File: src/rtl/shift_sequencer_4.sv
`default_nettype none
// ============================================================================
// Module   : shift_sequencer_4
// Purpose  : Load / shift / hold sequencer driving the mode selects, parallel
//            value and serial fills of a 4-bit universal shift register.
// Revision : 1.0 - initial release
// ============================================================================
module shift_sequencer_4 #(
  parameter int CNT_W = 3
) (
  input  logic             clk_i,
  input  logic             clear_i,
  input  logic             start_i,
  input  logic             dir_i,
  input  logic [CNT_W-1:0] count_i,
  input  logic             fill_i,
  input  logic [3:0]       data_in_i,
  input  logic [3:0]       a_par_i,
  output logic             s1_o,
  output logic             s0_o,
  output logic [3:0]       i_par_o,
  output logic             msb_in_o,
  output logic             lsb_in_o,
  output logic             ser_out_o,
  output logic             ser_valid_o,
  output logic             busy_o,
  output logic             done_o
);

  typedef enum logic [1:0] {
    ST_IDLE  = 2'd0,
    ST_LOAD  = 2'd1,
    ST_SHIFT = 2'd2,
    ST_DONE  = 2'd3
  } state_t;

  state_t           state_q, state_d;
  logic             dir_q, dir_d;
  logic             fill_q, fill_d;
  logic [3:0]       data_q, data_d;
  logic [CNT_W-1:0] cnt_q, cnt_d;
  logic [CNT_W-1:0] rem_q, rem_d;

  // State and latched-request registers; clear aborts any sequence at once.
  always_ff @(posedge clk_i or posedge clear_i) begin
    if (clear_i) begin
      state_q <= ST_IDLE;
      dir_q   <= 1'b0;
      fill_q  <= 1'b0;
      data_q  <= 4'd0;
      cnt_q   <= '0;
      rem_q   <= '0;
    end else begin
      state_q <= state_d;
      dir_q   <= dir_d;
      fill_q  <= fill_d;
      data_q  <= data_d;
      cnt_q   <= cnt_d;
      rem_q   <= rem_d;
    end
  end

  // Next-state logic; request fields are captured only when leaving IDLE.
  always_comb begin
    state_d = state_q;
    dir_d   = dir_q;
    fill_d  = fill_q;
    data_d  = data_q;
    cnt_d   = cnt_q;
    rem_d   = rem_q;
    case (state_q)
      ST_IDLE: begin
        if (start_i) begin
          dir_d   = dir_i;
          fill_d  = fill_i;
          data_d  = data_in_i;
          cnt_d   = count_i;
          state_d = ST_LOAD;
        end
      end
      ST_LOAD: begin
        rem_d   = cnt_q;
        state_d = (cnt_q != '0) ? ST_SHIFT : ST_DONE;
      end
      ST_SHIFT: begin
        rem_d = rem_q - CNT_W'(1);
        // The cycle with one shift remaining is the last SHIFT cycle.
        if (rem_q <= CNT_W'(1)) begin
          state_d = ST_DONE;
        end
      end
      ST_DONE: begin
        state_d = ST_IDLE;
      end
      default: begin
        state_d = ST_IDLE;
      end
    endcase
  end

  // Register-facing outputs decoded from the registered state only.
  always_comb begin
    s1_o        = 1'b0;
    s0_o        = 1'b0;
    msb_in_o    = 1'b0;
    lsb_in_o    = 1'b0;
    ser_valid_o = 1'b0;
    busy_o      = 1'b0;
    done_o      = 1'b0;
    case (state_q)
      ST_LOAD: begin
        s1_o   = 1'b1;
        s0_o   = 1'b1;
        busy_o = 1'b1;
      end
      ST_SHIFT: begin
        s1_o        = dir_q;
        s0_o        = ~dir_q;
        msb_in_o    = ~dir_q & fill_q;
        lsb_in_o    = dir_q & fill_q;
        ser_valid_o = 1'b1;
        busy_o      = 1'b1;
      end
      ST_DONE: begin
        busy_o = 1'b1;
        done_o = 1'b1;
      end
      default: begin
        busy_o = 1'b0;
      end
    endcase
  end

  // The parallel value always mirrors the latched nibble.
  assign i_par_o   = data_q;
  // Bit about to fall off the register end selected by the latched direction.
  assign ser_out_o = dir_q ? a_par_i[3] : a_par_i[0];

endmodule
`default_nettype wire

File: config.mk
export PLATFORM = asap7
export DESIGN_NAME = shift_sequencer_4
export DESIGN_NICKNAME = d
export VERILOG_FILES = /design/src/rtl/shift_sequencer_4.sv
export SDC_FILE = /design/constraint.sdc
export NUM_CORES = 1
export LEC_CHECK = 0
export ABC_AREA = 1
export BUFFER_PORTS_ARGS = -buffer_cell BUFx2_ASAP7_75t_R
export CAP_MARGIN = 20
export CORE_MARGIN = 3
export CORE_UTILIZATION = 51
export CORNER = TC
export CTS_BUF_LIST = BUFx16f_ASAP7_75t_R
export DETAILED_ROUTE_END_ITERATION = 7
export GPL_TIMING_DRIVEN = 0
export PLACE_DENSITY = 0.79
export SLEW_MARGIN = 30
export SYNTH_ARGS = -nofsm -noshare
export SYNTH_HDL_FRONTEND = slang
export SYNTH_SLANG_ARGS = --single-unit
File: constraint.sdc
# times in ps, capacitances in fF
create_clock -name clk_i -period 270 [get_ports clk_i]
set_input_delay 27 -clock clk_i [delete_from_list [all_inputs] [get_ports clk_i]]
set_output_delay 27 -clock clk_i [all_outputs]
set_load 0.5 [all_outputs]
==> results.sh, run 1 <==
export IMPL_worst_case_clock_buffer_depth=2
export IMPL_synth_area_um2=12.3
export IMPL_leakagePower_nw=11.7
export IMPL_worst_r2r_setup_slack_ps=67
export IMPL_post_place_cells=159
export IMPL_dieHeight_um=10.9
export IMPL_worst_skew_pair_later_pin_latency_ps=35
export IMPL_crit_path_start="state_q[1]"
export IMPL_core_area_um2=22.3
export IMPL_clock_skew_final_ps=1.05
export IMPL_post_drt_via_cell_ratio=5.04
export IMPL_num_vias=817
export IMPL_worst_slew_margin_rel_pct=63.7
export IMPL_worstPathCellList="BUFx6f -> INVx1 -> NOR2x1 -> AO21x1 -> BUFx2"
export IMPL_critical_path_reg2reg_endpoint="i_par_o[1]"
export IMPL_total_switching_power_mw=0.173
export IMPL_die_area_um2=119
export IMPL_maxSlewViolCount=0
export IMPL_postRouteWirelength_um=253
export IMPL_hold_viol=0
export IMPL_reg2reg_from="state_q[0]"
export IMPL_worst_path_max_fanout=7
export IMPL_grt_setup_unrepaired="false"
export IMPL_cts_made_buffers=3
export IMPL_setup_worst_path_end_class="primary output"
export IMPL_most_common_layout_cells="BUFx2_ASAP7_75t_R (26), NAND2x1_ASAP7_75t_R (17), DFFASRHQNx1_ASAP7_75t_R (14), TIEHIx1_ASAP7_75t_R (14), INVx1_ASAP7_75t_R (12)"
export IMPL_drt_first_iter_violations=8
export IMPL_die_width_um=10.9
export IMPL_outcome="complete, no violations"
export IMPL_cts_resized_gates=0
export IMPL_critical_path_top_delay_family="buffers and inverters"
export IMPL_first_pass_grt_wire_length_um=396
export IMPL_detail_route_antenna_nets=0
export IMPL_synth_ff_latch_count=14
export IMPL_design_portCount=28
export IMPL_synthToLayoutAreaGrowth_pct=35.3
export IMPL_grt_start_max_net_pins=15
export IMPL_synth_area_per_cell_um2=0.141
export IMPL_cts_root_buffer_cell="BUFx16f_ASAP7_75t_R"
export IMPL_post_route_cells_drive_above_1_share_pct=32.0
export IMPL_post_layout_total_power_mw=0.464
export IMPL_synth_cell_types=22
export IMPL_finish_cell_count_without_fillers=162
export IMPL_cpPeakStageDelay_ps=58
export IMPL_power_frac_comb_pct=48.7
export IMPL_detailedRoute_firstPassIterationCount=2
export IMPL_post_cts_hold_buffer_count=0
export IMPL_weighted_congestion_reported_at_the_end_of_routability_driven_placement=0.467
export IMPL_timing_max_cap_violations=0
export IMPL_finalWorstPathRequiredPeriod_ps=239
export IMPL_critPathKind="flop to primary output"
export IMPL_number_of_logic_stages_on_the_critical_path_including_buffering=5
export IMPL_finish_instance_area_um2=16.6
export IMPL_setup_total_negative_slack_ps=0
export IMPL_drc_errors=0
export IMPL_critical_path_required_ps=243
export IMPL_grt_pass1_vias=760
export IMPL_diodes=0
export IMPL_setup_viol_count_final=0
export IMPL_clock_sink_count=14
export IMPL_cts_repair_timing_setup_buffer_count=0
export IMPL_internal_power_mw=0.291
export IMPL_postSynthCellCount=87
export IMPL_global_route_usage_total_pct=2.65
export IMPL_cts_tree="done"
export IMPL_leading_cell_type_in_the_layout_fill_and_taps_excluded="BUFx2_ASAP7_75t_R"
export IMPL_fin_crit_sh_pct=88.4
export IMPL_overflow=0
export IMPL_worstPathBufferInverterCount=3
export IMPL_detailed_place_hpwl_um=217
export IMPL_start_kind="flop"
export IMPL_ff2ff_path_depth=6
export IMPL_powerDensity_nw_per_um2=27900
export IMPL_path_clk_slew_ps=8
export IMPL_count_of_port_buffers_added_during_placement=25
export IMPL_htreeDepth=1
export IMPL_vdd_ir_drop_worst_mv=11.6
export IMPL_endpoint="s0_o"
export IMPL_num_fill_cells=125
export IMPL_ys_warn_count=1
export IMPL_critPathSlowestCell="DFFASRHQNx1_ASAP7_75t_R"
export IMPL_number_of_rows_created_at_floorplan=17
export IMPL_max_slew_worst_pin_slew_ps=116
export IMPL_initial_utilization_pct=55.1
export IMPL_route_detailed_wl_per_inst_um=1.56
export IMPL_worstPathArrival_ps=212
export IMPL_num_nets_final=146
export IMPL_power_frac_seq_pct=29.5
export IMPL_power_clock_fraction_pct=21.8
export IMPL_synth_seq_area_share_pct=43.2
export IMPL_maxClockFrequency_mhz=4190
export IMPL_timing_hold_worst_class="input port to flop"
export IMPL_p_sw_share_pct=37.3
export IMPL_placed_cell_area_um2=15.7
[metrics by stage]
step	hold slack, ps	setup slack (ps)	utilization (%)
after floorplan	31.2	74.4	-
after global placement	51.4	68.3	70.3
after detailed placement	52.5	66.4	70.3
after CTS	14.3	30.0	74.6
after global routing	15.3	24.3	74.6
final	14.5	31.4	74.6
[sequential cells by signal, indices dropped and copies added (netlist names)]
register,flops
state_q,2
dir_q,1
rem_q,3
fill_q,1
cnt_q,3
i_par_o,4
[kinds of logic after synthesis]
group                  share of synthesized area [%]
AO/OA/AOI/OAI                                   16.5
XOR/XNOR                                        1.30
buffers and inverters                           11.0
flip-flops                                      43.2
other                                          0.356
AND/OR/NAND/NOR                                 27.6
[power by group through the flow]
stage / Clock, mW / Combinational [mW] / Sequential (mW)
floorplan: 0 / 0.180 / 0.134
global placement: 0 / 0.226 / 0.137
detailed placement: 0 / 0.229 / 0.138
CTS: 0.102 / 0.230 / 0.137
global route: 0.104 / 0.240 / 0.139
finish: 0.101 / 0.226 / 0.137
[cell usage after synthesis]
library cell | count | area share (%)
NAND3x1_ASAP7_75t_R | 2 | 2.6
OR3x1_ASAP7_75t_R | 2 | 1.4
OAI22x1_ASAP7_75t_R | 1 | 1.2
DFFASRHQNx1_ASAP7_75t_R | 14 | 43
NOR2x2_ASAP7_75t_R | 1 | 1.2
AND3x1_ASAP7_75t_R | 3 | 2.1
NAND2x2_ASAP7_75t_R | 1 | 1.2
BUFx12f_ASAP7_75t_R | 1 | 2.1
OAI21x1_ASAP7_75t_R | 11 | 10
BUFx6f_ASAP7_75t_R | 3 | 3.6
AO21x1_ASAP7_75t_R | 3 | 2.1
BUFx2_ASAP7_75t_R | 1 | 0.59
NOR2x1_ASAP7_75t_R | 5 | 3.6
NAND2x1_ASAP7_75t_R | 17 | 12
INVx1_ASAP7_75t_R | 12 | 4.3
NOR3x1_ASAP7_75t_R | 1 | 1.3
AOI21x1_ASAP7_75t_R | 2 | 1.9
AND2x2_ASAP7_75t_R | 3 | 2.1
TIEHIx1_ASAP7_75t_R | 1 | 0.36
XNOR2x2_ASAP7_75t_R | 1 | 1.3
INVx2_ASAP7_75t_R | 1 | 0.47
OA21x2_ASAP7_75t_R | 1 | 0.83
[worst min-delay path by stage]
| stage | startpoint | end | slack, ps | depth (start not counted) |
|---|---|---|---|---|
| floorplan | data_in_i[1] | i_par_o[1] | 31 | 2 |
| global placement | data_in_i[1] | i_par_o[1] | 51 | 3 |
| detailed placement | count_i[0] | cnt_q[0] | 53 | 3 |
| CTS | count_i[0] | cnt_q[0] | 14 | 3 |
| global route | count_i[1] | cnt_q[1] | 15 | 3 |
| finish | count_i[0] | cnt_q[0] | 14 | 3 |
[per-layer routing]
| metal | wire length (µm) | up-vias | track usage, % | share of wire [%] |
|---|---|---|---|---|
| M1 | - | 337 | - | - |
| M2 | 87 | 424 | 4.98 | 34 |
| M3 | 110 | 42 | 4.43 | 43 |
| M4 | 40 | 14 | 2.58 | 16 |
| M5 | 14 | 0 | 1.20 | 5.5 |
| M6 | 0 | 0 | 0 | 0 |
| M7 | 0 | - | 0 | 0 |
[layout make-up]
cell class                 count  area, µm²  area share (%)
timing repair buffer          25       1.82            11.0
buffer                         5      0.773            4.65
sequential                    14       5.31            31.9
tie                           14      0.612            3.68
clock buffer                   3      0.962            5.78
inverter                      13      0.583            3.51
multi-input combinational     54       5.58            33.6
tap                           34      0.991            5.96
[worst min-delay path: stages]
cell and delay [ps]:
BUFx2_ASAP7_75t_R 15, NAND2x1_ASAP7_75t_R 11, OAI21x1_ASAP7_75t_R 8
No activity file was read; power rests on OpenSTA's default activity.
==> run 2, diff against run 1 <==
- CAP_MARGIN: 20 -> default
- CORE_UTILIZATION: 51 -> 55
- PLACE_DENSITY: 0.79 -> 0.84
- clock period: 270 -> 290 ps (I/O delays scaled with it)
==> run 2 against run 1 <==
Sequential power down 7%. Wire length up 6.7%. Sequential cell count unchanged. Highest routed layer unchanged.
==> results.sh, run 2 (synthesized netlist as in run 1, its figures left out) <==
export IMPL_p_sw_share_pct=37.7
export IMPL_powerDensity_nw_per_um2=26200
export IMPL_outcome="complete, no violations"
export IMPL_finalWorstPathRequiredPeriod_ps=245
export IMPL_post_drt_via_cell_ratio=5.20
export IMPL_leakagePower_nw=11.7
export IMPL_m3_usage_pct=5.29
export IMPL_leading_cell_type_in_the_layout_fill_and_taps_excluded="BUFx2_ASAP7_75t_R"
export IMPL_min_from="data_in_i[1]"
export IMPL_grt_pass1_vias=814
export IMPL_gr_layer_usage_m2_pct=5.24
export IMPL_die_area_um2=115
export IMPL_route_detailed_wl_per_inst_um=1.69
export IMPL_hold_end="i_par_o[1]"
export IMPL_detailedPlace_worstSlack_ps=83.6
export IMPL_fin_crit_sh_pct=84.5
export IMPL_setup_viol_count_final=0
export IMPL_count_of_port_buffers_added_during_placement=25
export IMPL_power_frac_comb_pct=48.8
export IMPL_hold_viol=0
export IMPL_area_sequential_um2=5.31
export IMPL_internal_power_mw=0.271
export IMPL_setup_total_negative_slack_ps=0
export IMPL_htreeDepth=1
export IMPL_worst_slew_margin_rel_pct=64.2
export IMPL_postRouteWirelength_um=270
export IMPL_post_route_cells_drive_above_1_share_pct=32.0
export IMPL_worst_case_clock_buffer_depth=2
export IMPL_clock_sink_count=14
export IMPL_detail_route_antenna_nets=0
export IMPL_ff2ff_path_depth=6
export IMPL_maxClockFrequency_mhz=4080
export IMPL_vdd_ir_drop_worst_mv=10.7
export IMPL_maxSlewViolCount=0
export IMPL_global_route_usage_total_pct=3.04
export IMPL_power_clock_fraction_pct=21.8
export IMPL_cts_made_buffers=3
export IMPL_worst_r2r_setup_slack_ps=87
export IMPL_detailedRoute_firstPassIterationCount=2
export IMPL_largest_register_ff_count=4
export IMPL_dieHeight_um=10.7
export IMPL_cts_repair_timing_setup_buffer_count=0
export IMPL_critPathKind="flop to primary output"
export IMPL_number_of_rows_created_at_floorplan=16
export IMPL_diodes=0
export IMPL_whs_path_depth=3
export IMPL_post_layout_total_power_mw=0.435
export IMPL_total_switching_power_mw=0.164
export IMPL_most_common_layout_cells="BUFx2_ASAP7_75t_R (26), NAND2x1_ASAP7_75t_R (17), DFFASRHQNx1_ASAP7_75t_R (14), TIEHIx1_ASAP7_75t_R (14), INVx1_ASAP7_75t_R (12)"
export IMPL_critical_path_reg2reg_endpoint="i_par_o[1]"
export IMPL_drt_first_iter_violations=12
export IMPL_critical_path_required_ps=261
export IMPL_grt_setup_unrepaired="false"
export IMPL_start_kind="flop"
export IMPL_num_vias=832
export IMPL_grt_busiest_layer="M3"
export IMPL_synthToLayoutAreaGrowth_pct=34.9
export IMPL_reg2reg_from="state_q[0]"
export IMPL_cts_root_buffer_cell="BUFx16f_ASAP7_75t_R"
export IMPL_overflow=0
export IMPL_grt_start_max_net_pins=15
export IMPL_cts_resized_gates=0
export IMPL_worstPathArrival_ps=216
export IMPL_design_portCount=28
export IMPL_num_fill_cells=105
export IMPL_timing_hold_worst_class="input port to flop"
export IMPL_max_slew_worst_pin_slew_ps=115
export IMPL_cts_tree="done"
export IMPL_detailed_place_hpwl_um=230
export IMPL_first_pass_grt_wire_length_um=418
export IMPL_setup_worst_path_end_class="primary output"
export IMPL_multi_input_logic_area_um2=5.58
export IMPL_worst_path_max_fanout=7
export IMPL_weighted_congestion_reported_at_the_end_of_routability_driven_placement=0.492
export IMPL_num_nets_final=146
export IMPL_timing_max_cap_violations=0
export IMPL_path_clk_slew_ps=8
export IMPL_globalRoutem4Util_pct=2.85
export IMPL_core_area_um2=20.3
export IMPL_worst_skew_pair_later_pin_latency_ps=36
export IMPL_clock_skew_final_ps=1.07
export IMPL_drc_errors=0
export IMPL_die_width_um=10.7
export IMPL_post_cts_hold_buffer_count=0
export IMPL_initial_utilization_pct=60.6
export IMPL_layout_setup_ws_ps=44.8
export IMPL_power_frac_seq_pct=29.4
run 2: cell counts in the layout (fill, tap and decap cells not counted):
Identical to the previous run, type by type.
run 2: critical path, cell delays in order, from the launching register on:
cell and delay, ps:
DFFASRHQNx1_ASAP7_75t_R 60, BUFx6f_ASAP7_75t_R 27, INVx1_ASAP7_75t_R 27, NOR2x1_ASAP7_75t_R 21, AO21x1_ASAP7_75t_R 26, BUFx2_ASAP7_75t_R 20
run 2: worst max path at each step:
stage                          start  slack [ps]    endpoint  cells after the start
after floorplan           state_q[0]          94  i_par_o[1]                      6
after global placement    state_q[0]          87  i_par_o[1]                      6
after detailed placement  state_q[0]          84  i_par_o[1]                      6
after CTS                 state_q[1]          45        s0_o                      5
after global routing      state_q[1]          39        s0_o                      5
final                     state_q[1]          45        s0_o                      5
run 2: power by group through the flow:
stage | Clock (mW) | Sequential (mW) | Combinational, mW
3_3_place_gp | 0 | 0.128 | 0.210
3_5_place_dp | 0 | 0.129 | 0.215
6_report | 0.0948 | 0.128 | 0.212
2_1_floorplan | 0 | 0.125 | 0.168
5_1_grt | 0.0968 | 0.130 | 0.226
4_1_cts | 0.0949 | 0.128 | 0.217
run 2: layout make-up:
class | count | share of cell area [%]
sequential | 14 | 32.0
inverter | 13 | 3.52
tie | 14 | 3.69
tap | 32 | 5.63
multi-input combinational | 54 | 33.7
buffer | 5 | 4.66
clock buffer | 3 | 5.80
timing repair buffer | 25 | 11.0
run 2: metal layers:
| layer | share of wire [%] | wire length [µm] | up-vias |
|---|---|---|---|
| M1 | - | - | 337 |
| M2 | 30 | 82 | 430 |
| M3 | 45 | 122 | 49 |
| M4 | 16 | 42 | 16 |
| M5 | 8.5 | 23 | 0 |
| M6 | 0 | 0 | 0 |
| M7 | 0 | 0 | - |
run 2: per-stage QoR:
step,hold slack [ps],utilization [%],cell area [µm²],std cells
after floorplan,33.2,-,12.9,100
after global placement,53.6,76.9,15.6,157
after detailed placement,54.1,76.9,15.6,157
after CTS,15.3,81.7,16.6,160
after global routing,16.9,81.7,16.6,160
final,15.9,81.7,16.6,160
==> run 3, diff against run 2 <==
- CORE_UTILIZATION: 55 -> 51
- PLACE_DENSITY: 0.84 -> 0.79
- clock period: 290 -> 240 ps (I/O delays scaled with it)
==> run 3 against run 2 <==
Critical path depth unchanged. Register-to-register slack got worse by 50 ps. Design area increased by 0.44%.
==> results.sh, run 3 (synthesized netlist as in run 1, its figures left out) <==
export IMPL_worstPathArrival_ps=206
export IMPL_post_route_cells_drive_above_1_share_pct=32.8
export IMPL_count_of_port_buffers_added_during_placement=25
export IMPL_die_width_um=10.9
export IMPL_timing_hold_worst_class="input port to flop"
export IMPL_route_detailed_wl_per_inst_um=1.56
export IMPL_timing_max_cap_violations=0
export IMPL_cts_resized_gates=0
export IMPL_detail_route_antenna_nets=0
export IMPL_critPathSlowestCell="DFFASRHQNx1_ASAP7_75t_R"
export IMPL_num_vias=817
export IMPL_die_area_um2=119
export IMPL_setup_viol_count_final=0
export IMPL_worstPathCellList="BUFx6f -> INVx2 -> NOR2x2 -> AO21x1 -> BUFx2"
export IMPL_core_area_um2=22.3
export IMPL_start_kind="flop"
export IMPL_post_drt_via_cell_ratio=5.04
export IMPL_outcome="complete, no violations"
export IMPL_detailedRoute_firstPassIterationCount=2
export IMPL_most_common_layout_cells="BUFx2_ASAP7_75t_R (26), NAND2x1_ASAP7_75t_R (17), DFFASRHQNx1_ASAP7_75t_R (14), TIEHIx1_ASAP7_75t_R (14)"
export IMPL_vdd_ir_drop_worst_mv=13.1
export IMPL_sum_of_m4_wire_segment_lengths_after_detailed_routing_um=40
export IMPL_largest_register_ff_count=4
export IMPL_dieHeight_um=10.9
export IMPL_htreeDepth=1
export IMPL_synthToLayoutAreaGrowth_pct=35.5
export IMPL_powerDensity_nw_per_um2=31400
export IMPL_worst_case_clock_buffer_depth=2
export IMPL_clock_sink_count=14
export IMPL_critPathKind="flop to primary output"
export IMPL_overflow=0
export IMPL_global_route_usage_total_pct=2.65
export IMPL_drc_errors=0
export IMPL_cts_tree="done"
export IMPL_maxClockFrequency_mhz=4350
export IMPL_design_portCount=28
export IMPL_cts_repair_timing_setup_buffer_count=0
export IMPL_leading_cell_type_in_the_layout_fill_and_taps_excluded="BUFx2_ASAP7_75t_R"
export IMPL_grt_setup_unrepaired="false"
export IMPL_weighted_congestion_reported_at_the_end_of_routability_driven_placement=0.467
export IMPL_max_slew_worst_pin_slew_ps=116
export IMPL_layout_setup_ws_ps=10.1
export IMPL_worst_path_max_fanout=10
export IMPL_setup_worst_path_end_class="primary output"
export IMPL_clock_skew_final_ps=1.05
export IMPL_detailedPlace_worstSlack_ps=36.4
export IMPL_grt_start_max_net_pins=15
export IMPL_cts_made_buffers=3
export IMPL_initial_utilization_pct=55.1
export IMPL_drt_m2_wl_um=87
export IMPL_worst_skew_pair_later_pin_latency_ps=35
export IMPL_post_cts_hold_buffer_count=0
export IMPL_cpPeakStageDelay_ps=59
export IMPL_route_m3_wl_um=110
export IMPL_finalWorstPathRequiredPeriod_ps=230
export IMPL_num_nets_final=146
export IMPL_setup_total_negative_slack_ps=0
export IMPL_worst_slew_margin_rel_pct=63.7
export IMPL_grt_pass1_vias=760
export IMPL_drt_first_iter_violations=8
export IMPL_number_of_rows_created_at_floorplan=17
export IMPL_path_clk_slew_ps=8
export IMPL_critical_path_required_ps=216
export IMPL_hold_viol=0
export IMPL_detailed_place_hpwl_um=217
export IMPL_diodes=0
export IMPL_postRouteWirelength_um=253
export IMPL_worstPathBufferInverterCount=3
export IMPL_maxSlewViolCount=0
export IMPL_leakagePower_nw=11.8
export IMPL_first_pass_grt_wire_length_um=396
export IMPL_cts_root_buffer_cell="BUFx16f_ASAP7_75t_R"
export IMPL_critical_path_top_delay_family="buffers and inverters"
export IMPL_fin_crit_sh_pct=95.8
-- run 3: cell count changes in the layout (fill, tap and decap cells not counted) --
cell / delta
INVx1_ASAP7_75t_R: -1
INVx2_ASAP7_75t_R: +1
-- run 3: power breakdown --
group	switching, mW	total (mW)	internal [mW]
Sequential	0.0328	0.154	0.121
Clock	0.0277	0.114	0.0863
Combinational	0.135	0.255	0.120
-- run 3: final timing paths --
kind                                  from         end  slack [ps]  depth (start not counted)
worst min-delay path            count_i[0]    cnt_q[0]          11                          3
max in group asynchronous          clear_i       dir_q         201                          2
worst min register to register  i_par_o[3]  i_par_o[3]          57                          1
worst max-delay path            state_q[0]        s0_o          10                          5
worst max register to register  state_q[0]  i_par_o[1]          37                          6
min in group asynchronous          clear_i  state_q[0]          16                          2
-- run 3: layout make-up --
class | instances | area (µm²)
Timing Repair Buffer | 25 | 1.82
Clock buffer | 3 | 0.962
Tap cell | 34 | 0.991
Inverter | 13 | 0.598
Buffer | 5 | 0.773
Sequential cell | 14 | 5.31
Multi-Input combinational cell | 54 | 5.58
Tie cell | 14 | 0.612
Fill cell | 124 | 5.66
-- run 3: layer usage --
metal	GRT usage (%)	part of all wire, %
M7	0	0
M6	0	0
M5	1.20	5.5
M4	2.58	16
M3	4.43	43
M2	4.98	34
-- run 3: per-stage QoR --
step / hold WS (ps) / total power [mW] / cell area, µm² / std cells / util (%)
floorplan: 28.2 / 0.354 / 12.9 / 100 / -
global placement: 48.4 / 0.408 / 15.7 / 159 / 70.3
detailed placement: 49.5 / 0.413 / 15.7 / 159 / 70.3
CTS: 11.3 / 0.528 / 16.6 / 162 / 74.6
global route: 12.3 / 0.544 / 16.7 / 162 / 74.6
finish: 11.5 / 0.523 / 16.7 / 162 / 74.6
-- run 3: worst reg2reg max path, stage by stage, from the launching register on --
cell                     delay (ps)
DFFASRHQNx1_ASAP7_75t_R          57
BUFx6f_ASAP7_75t_R               26
AND3x1_ASAP7_75t_R               30
BUFx6f_ASAP7_75t_R               25
BUFx12f_ASAP7_75t_R              26
NAND2x2_ASAP7_75t_R              10
OAI21x1_ASAP7_75t_R               7
